===== config.mk =====
export PLATFORM = ihp-sg13g2
export DESIGN_NAME = hazard_stall_ctrl
export DESIGN_NICKNAME = d
export VERILOG_FILES = /design/src/rtl/cpu_pkg.sv /design/src/rtl/lu_detect.sv /design/src/rtl/hazard_stall_ctrl.sv
export SDC_FILE = /design/constraint.sdc
export NUM_CORES = 1
export LEC_CHECK = 0
export BUFFER_PORTS_ARGS = -buffer_cell sg13g2_buf_2
export CAP_MARGIN = 20
export CORE_AREA = 18 18 81 84
export CTS_BUF_LIST = sg13g2_buf_4
export DETAILED_ROUTE_END_ITERATION = 7
export DIE_AREA = 0 0 99 102
export SETUP_SLACK_MARGIN = 0.1
export SYNTH_ARGS = -nofsm -noshare
export SYNTH_HDL_FRONTEND = slang
export SYNTH_SLANG_ARGS = --single-unit

===== constraint.sdc =====
create_clock -name clk -period 1.4 [get_ports clk]
set_clock_uncertainty 0.15 [all_clocks]
set_input_delay 0.14 -clock clk [delete_from_list [all_inputs] [get_ports clk]]
set_output_delay 0.14 -clock clk [all_outputs]
set_load 0.02 [all_outputs]

===== src/rtl/cpu_pkg.sv =====
// Shared pipeline constants and the hazard controller's state type.
package cpu_pkg;

  localparam int unsigned REGW = 4;
  localparam logic [REGW-1:0] R15_ADDR = 4'b1111;

  typedef enum logic {
    IDLE   = 1'b0,
    MCBUSY = 1'b1
  } hz_state_t;

endpackage


===== src/rtl/lu_detect.sv =====
// Combinational load-use detector: the decode instruction needs a register
// that the load currently in EX has not yet produced.
module lu_detect
  import cpu_pkg::*;
(
  input  logic            id_valid,
  input  logic [REGW-1:0] idop1,
  input  logic [REGW-1:0] idop2,
  input  logic            id_r15use,
  input  logic            ex_load,
  input  logic [REGW-1:0] exwrite1,
  output logic            lu
);

  always_comb begin
    lu = id_valid & ex_load &
         ((exwrite1 == idop1) | (exwrite1 == idop2) |
          (id_r15use & (exwrite1 == R15_ADDR)));
  end

endmodule


===== src/rtl/hazard_stall_ctrl.sv =====
// Pipeline stall/flush controller: load-use bubbles, MUL/DIV EX occupancy and
// taken-branch flushes. Define HAZARD_STATS_EN to add stall/flush counters.
module hazard_stall_ctrl
  import cpu_pkg::*;
#(
  parameter int unsigned MC_LAT = 4
) (
  input  logic            clk,
  input  logic            rst,
  input  logic            id_valid,
  input  logic [REGW-1:0] idop1,
  input  logic [REGW-1:0] idop2,
  input  logic            id_r15use,
  input  logic            ex_load,
  input  logic [REGW-1:0] exwrite1,
  input  logic            ex_mc_start,
  input  logic            branch_taken,
  output logic            pc_stall,
  output logic            ifid_stall,
  output logic            ifid_flush,
  output logic            idex_bubble,
  output logic            ex_hold,
  output logic            mc_busy
`ifdef HAZARD_STATS_EN
  ,
  output logic [15:0]     stall_cycles,
  output logic [15:0]     flush_count
`endif
);

  localparam logic [3:0] MC_INIT = 4'(MC_LAT - 1);

  hz_state_t  state_q, state_d;
  logic [3:0] cnt_q, cnt_d;
  logic       armed_q;
  logic       lu;

  lu_detect u_lu_detect (
    .id_valid  (id_valid),
    .idop1     (idop1),
    .idop2     (idop2),
    .id_r15use (id_r15use),
    .ex_load   (ex_load),
    .exwrite1  (exwrite1),
    .lu        (lu)
  );

  // armed_q holds every output low during reset and the first cycle after it.
  always_ff @(posedge clk or posedge rst) begin
    if (rst) begin
      state_q <= IDLE;
      cnt_q   <= '0;
      armed_q <= 1'b0;
    end else begin
      state_q <= state_d;
      cnt_q   <= cnt_d;
      armed_q <= 1'b1;
    end
  end

  always_comb begin
    state_d     = state_q;
    cnt_d       = cnt_q;
    pc_stall    = 1'b0;
    ifid_stall  = 1'b0;
    ifid_flush  = 1'b0;
    idex_bubble = 1'b0;
    ex_hold     = 1'b0;
    mc_busy     = 1'b0;
    if (armed_q) begin
      unique case (state_q)
        IDLE: begin
          // Branch beats MUL/DIV start (illegal combo) and load-use (squashed).
          if (branch_taken) begin
            ifid_flush  = 1'b1;
            idex_bubble = 1'b1;
          end else if (ex_mc_start) begin
            ex_hold    = 1'b1;
            pc_stall   = 1'b1;
            ifid_stall = 1'b1;
            mc_busy    = 1'b1;
            state_d    = MCBUSY;
            cnt_d      = MC_INIT;
          end else if (lu) begin
            pc_stall    = 1'b1;
            ifid_stall  = 1'b1;
            idex_bubble = 1'b1;
          end
        end
        MCBUSY: begin
          ex_hold    = 1'b1;
          pc_stall   = 1'b1;
          ifid_stall = 1'b1;
          mc_busy    = 1'b1;
          if (cnt_q <= 4'd1) begin
            state_d = IDLE;
            cnt_d   = '0;
          end else begin
            cnt_d = cnt_q - 4'd1;
          end
        end
        default: begin
          state_d = IDLE;
          cnt_d   = '0;
        end
      endcase
    end
  end

`ifdef HAZARD_STATS_EN
  logic [15:0] stall_q, flush_q;

  always_ff @(posedge clk or posedge rst) begin
    if (rst) begin
      stall_q <= '0;
      flush_q <= '0;
    end else begin
      if (pc_stall && (stall_q != '1)) stall_q <= stall_q + 16'd1;
      if (ifid_flush && (flush_q != '1)) flush_q <= flush_q + 16'd1;
    end
  end

  assign stall_cycles = stall_q;
  assign flush_count  = flush_q;
`endif

endmodule


==> results of run 1 <==
## metrics by stage
stage	area (um^2)	utilization
floorplan	802	-
global placement	1010	0.251
detailed placement	1010	0.251
CTS	1050	0.262
global route	1050	0.262
finish	1050	0.262
## layout make-up
type,instances,area (um^2),area share
Inverter,6,32.7,0.0311
Sequential cell,6,294,0.280
Clock buffer,3,43.5,0.0415
Multi-Input combinational cell,39,439,0.419
Timing Repair Buffer,26,232,0.221
Tie cell,1,7.26,0.00692
## cells by family (layout without fill, tap and decap cells)
logic type	count (synthesis)	count (layout)
and+or+nand+nor	19	19
muxes	1	1
other	1	1
AOI/OAI and AO/OA	11	11
DFF	6	6
buffers and inverters	9	35
xor gates and xnor gates	8	8
## registers in the layout, summed over array words and instances, names as in the netlist
signal	cells
state_q	1
armed_q	1
cnt_q	4
## cells in the mapped netlist, drive strengths merged (2+ instances only)
cell type / instances
nand2b: 3
inv: 6
buf: 3
nor3: 2
dfrbpq: 6
o21ai: 9
nor2: 2
xor2: 8
nor4: 2
nor2b: 4
a21oi: 2
nand4: 3
## how the worst max path moves through the flow
stage	cells after the start	endpoint	slack (ns)
after global routing	4	idex_bubble	0.17
final	4	idex_bubble	0.23
after detailed placement	6	pc_stall	0.30
after CTS	4	idex_bubble	0.22
after floorplan	5	pc_stall	0.25
after global placement	6	ifid_stall	0.31
## worst register-to-register path: cells and delay by family, from the launching register on
family          cells  stage delay (ns)
flops               1             0.20
mux                 1             0.19
buf+inv             1             0.18
compound gates      1             0.15
## report_power, final
group          switching, mW  internal [mW]  total (mW)
Sequential            0.0208          0.278       0.299
Combinational         0.0796         0.0723       0.152
Clock                 0.0365         0.0779       0.115
Total                  0.137          0.428       0.566
## metal layers
metal   track usage  vias up
Metal5            0        -
Metal4            0        0
Metal3       0.0442        0
Metal2       0.0541      173
Metal1            -      237
==> out/qor.yml, run 1 <==
status: "completed"
final_cell_mix: "24 x buf_2, 9 x o21ai_1, 8 x xor2_1, 6 x inv_1, 6 x dfrbpq_1"
cts.hold.buffers_added: 0
p_per_area_mw_per_mm2: 539
relSlewSlack: 0.936
drt_iter0_markers: 22
yosys.area_share.simple: 0.256
drt.antenna.violating_nets: 0
syn-num-nets: 74
path_buf_inv: 1
fin_tns_setup_ns: 0
holdWs_ns: 0.153
top_layer: "Metal3"
cp_cell_sequence: "nor2b_1 > nand4_1 > o21ai_1 > buf_2"
avgSynthCellArea_um2: 14.6
reg2regPathDepth: 3
min_path_cells: 1
holdPathEnd: "cnt_q[3]$_DFFE_PP0P_"
fin_crit_ns: 1.17
synth_top_cell_by_area: "dfrbpq_1"
die_area_mm2: 0.0101
total_power_mw: 0.566
drcViolationCount: 0
drv_fanout: 0
route.detailed.wl_per_inst_um: 21.1
finalNonFillerCells: 81
dp_slack_ns: 0.302
hold_violations: 0
final_common_cell: "buf_2"
netlist_instances: 55
place_inst: 78
cp-start-kind: "register"
grt_max_degree: 7
metal3_length_um: 767
hold_path_class: "reg2reg"
layout.nets: 102
rsz0062_at_grt: "false"
cts_max_level: 1
die_height_um: 102
antenna_found_initial: 0
synth_warnings: 1
cts.sinks: 6
dieWidth_um: 99
synth_cell_types: 19
drtPass1Iterations: 3
post-cts-setup-buffers: 0
power_leakage_nw: 189
setup_violations: 0
crit_family: "simple AND/OR/NAND/NOR gates"
path_clk_slew_ns: 0.03
grt_overflow: 0
hold_start: "cnt_q[3]$_DFFE_PP0P_"
drt-total-wl_um: 1710
worstReg2RegEnd: "cnt_q[0]$_DFFE_PP0P_"
routabilityCongestion: 0.590
ios: 25
path_class: "reg2out"
rows: 17
vias_per_cell: 5.06
diodes: 0
synth_compound_area_frac: 0.124
final_max_slew_viol_count: 0
start_util: 0.200
insertion_delay_ns: 0.16
tightest_slew_ns: 0.162
cts_tree: "done"
required_ns: 1.11
ir_drop_mv: 1.22
synth_comb_area_leader: "simple AND/OR/NAND/NOR gates"
synth.top_cell.area_share: 0.367
yosysSeqAreaShare: 0.367
clock_path_buffers: 2
netlist_top_cells_area: "dfrbpq_1 37%, xor2_1 14%, o21ai_1 10%, nor4_2 5.4%, nor2b_1 4.5%"
ys.flop_type: "dfrbpq_1"
endpoint_kind: "output pin"
numCtsBuffers: 3
crit_arrival_ns: 0.88
grtUsageTotal: 0.0244
worstPathMaxFanout: 5
drt-metal2-wl_um: 941
core_area_mm2: 0.00401
wl_metal4_um: 0
cp-startpoint: "armed_q$_DFF_PP0_"
drive_gt1_frac: 0.370
cts_resized: 0
route.vias.total: 410
grt_pass1_wl_um: 2640
fin_ws_ns: 0.226
synth-xor-area-share: 0.145
clockRootBuffer: "buf_4"
max_freq_ghz: 0.852
cpMaxStageDelayCell: "dfrbpq_1"
cpPeakStageDelay_ns: 0.22
maxCapViolCount: 0
synth-seq-cells: 6
muxShareOfSynthArea: 0.0226
r2r_slack_ns: 0.42
fin_crit_sh: 0.838
port_buffers: 24
tap_cells: 0
dp_hpwl_um: 1470
reg2reg_from: "state_q$_DFFE_PP0P_"
grt_pass1_vias: 431
nFillCells: 291
syn-cell-area_um2: 802
syn_to_final_growth_pct: 30.8
Note: power is estimated with default switching activity, not from simulation.
==> run 2, diff against run 1 <==
- clock period: 1.4 -> 1.2 ns (I/O delays scaled with it)
==> out/qor.yml, run 2 (synthesis gave the netlist of run 1 again) <==
layout.nets: 104  # was 102
cts.hold.buffers_added: 0  # unchanged
reg.largest.list: "cnt_q x4, armed_q x1, state_q x1"  # unchanged
setup_violations: 0  # unchanged
metal3_length_um: 737  # was 767 um
top_register: "cnt_q"  # unchanged
tap_cells: 0  # unchanged
fin_tns_setup_ns: 0  # unchanged
routabilityCongestion: 0.572  # was 0.590
worstReg2RegEnd: "cnt_q[2]$_DFFE_PP0P_"  # was cnt_q[0]$_DFFE_PP0P_
route.detailed.wl_per_inst_um: 21.4  # was 21.1 um
power.switching_mw: 0.162  # was 0.137 mW
cts_max_level: 1  # unchanged
hold_path_class: "in2async"  # was reg2reg
drt-metal2-wl_um: 1020  # was 941 um
fin_crit_sh: 0.912
grt_max_degree: 8  # was 7
switching_share: 0.240  # was 0.242
hold_violations: 0  # unchanged
relSlewSlack: 0.937  # was 0.936
core_area_mm2: 0.00401  # unchanged
drtPass1Iterations: 4  # was 3
rsz0062_at_grt: "true"  # was false
drt_iter0_markers: 33  # was 22
status: "completed"  # unchanged
antenna_found_initial: 0  # unchanged
diodes: 0  # unchanged
grtUsageTotal: 0.0253  # was 0.0244
path_clk_slew_ns: 0.03  # about the same
cts.sinks: 6  # unchanged
final_max_slew_viol_count: 0  # unchanged
reg2reg_from: "state_q$_DFFE_PP0P_"  # unchanged
largest_reg_flops: 4  # unchanged
maxCapViolCount: 0  # unchanged
ir_drop_mv: 1.80  # was 1.22 mV
clock_path_buffers: 2  # unchanged
port_buffers: 24  # unchanged
drv_fanout: 0  # unchanged
internal_power_mw: 0.512  # was 0.428 mW
required_ns: 0.93  # was 1.11 ns
max_freq_ghz: 0.914
drt-total-wl_um: 1780  # was 1710 um
numCtsBuffers: 3  # unchanged
crit_end: "idex_bubble"  # unchanged
power_leakage_nw: 185  # was 189 nW
comb_power_share: 0.285  # was 0.269
grt_pass1_wl_um: 2670  # was 2640 um
ios: 25  # unchanged
grt_overflow: 0  # unchanged
drt.antenna.violating_nets: 0  # unchanged
fin_crit_ns: 1.09
cp-startpoint: "armed_q$_DFF_PP0_"  # unchanged
die_area_mm2: 0.0101  # unchanged
endpoint_kind: "output pin"  # unchanged
path_class: "reg2out"  # unchanged
syn_to_final_growth_pct: 38.9  # was 30.8%
cp-start-kind: "register"  # unchanged
rows: 17  # unchanged
final_common_cell: "buf_2"  # unchanged
cts_tree: "done"  # unchanged
grt_pass1_vias: 434  # was 431
drive_gt1_frac: 0.398  # was 0.370
route.vias.total: 419  # was 410
design_area_mm2: 0.00111  # was 0.00105 mm^2
vias_per_cell: 5.05  # was 5.06
crit_arrival_ns: 0.82  # was 0.88 ns
clkPwrFrac: 0.197  # was 0.202
tightest_slew_ns: 0.157  # was 0.162 ns
reg2regPathDepth: 5  # was 3
drcViolationCount: 0  # unchanged
start_util: 0.200  # unchanged
dpl_cell_area_mm2: 0.00101  # about the same
wl_metal4_um: 18  # was 0 um
insertion_delay_ns: 0.16  # about the same
clockRootBuffer: "buf_4"  # unchanged
worstPathMaxFanout: 5  # unchanged
dp_hpwl_um: 1530  # was 1470 um
die_height_um: 102  # unchanged
p_per_area_mw_per_mm2: 605  # was 539 mW/mm^2
dieWidth_um: 99  # unchanged
r2r_slack_ns: 0.31  # was 0.42 ns
final_cell_mix: "22 x buf_2, 9 x o21ai_1, 8 x xor2_1, 6 x inv_1, 5 x dfrbpq_1"  # was 24 x buf_2, 9 x o21ai_1, 8 x xor2_1, 6 x inv_1, 6 x dfrbpq_1
p_seq_frac: 0.517  # was 0.529
[run 2: layout make-up]
class / count / area (um^2)
flip-flops and latches: 6 / 296
multi-input cells: 39 / 443
clock buffers: 3 / 43.5
tie cells: 1 / 7.26
repair buffers: 28 / 292
inverters: 6 / 32.7
fillers: 286 / 2900
[run 2: what timing repair did]
item	in CTS	in global routing
resized for setup	2	4
pin swaps	2	7
setup buffers	0	1
setup endpoints to repair	1	3
[run 2: critical path: stages, from the launching register on]
cell      delay, ns
dfrbpq_2       0.20
nor2b_2        0.11
nand4_1        0.11
o21ai_1        0.12
buf_2          0.13
[run 2: worst min path at each step]
stage               cells after the start  slack [ns]              endpoint
global placement                        1        0.15  cnt_q[3]$_DFFE_PP0P_
detailed placement                      1        0.15  cnt_q[3]$_DFFE_PP0P_
CTS                                     2        0.14     armed_q$_DFF_PP0_
global route                            2        0.16     armed_q$_DFF_PP0_
floorplan                               1        0.13  cnt_q[3]$_DFFE_PP0P_
finish                                  2        0.14     armed_q$_DFF_PP0_
[run 2: power by group through the flow]
| stage | clock [mW] | sequential (mW) | combinational, mW |
|---|---|---|---|
| 6_report | 0.133 | 0.348 | 0.192 |
| 5_1_grt | 0.147 | 0.352 | 0.212 |
| 4_1_cts | 0.139 | 0.349 | 0.184 |
| 3_5_place_dp | 0 | 0.350 | 0.183 |
| 3_3_place_gp | 0 | 0.349 | 0.178 |
| 2_1_floorplan | 0 | 0.350 | 0.118 |
[run 2: per-layer routing]
metal	vias up	part of all wire	track usage
Metal5	-	0	0
Metal4	0	0.010	0
Metal3	7	0.41	0.0435
Metal2	169	0.58	0.0592
Metal1	243	-	-
[run 2: per-stage QoR]
step           worst slack [ns]  utilization  hold slack (ns)  instances  power (mW)
3_3_place_gp              0.147        0.252            0.149         79       0.527
4_1_cts                   0.112        0.265            0.145         82       0.672
3_5_place_dp              0.135        0.252            0.149         79       0.533
2_1_floorplan             0.101            -            0.129         55       0.467
5_1_grt                  0.0665        0.278            0.164         83       0.711
6_report                  0.106        0.278            0.137         83       0.674
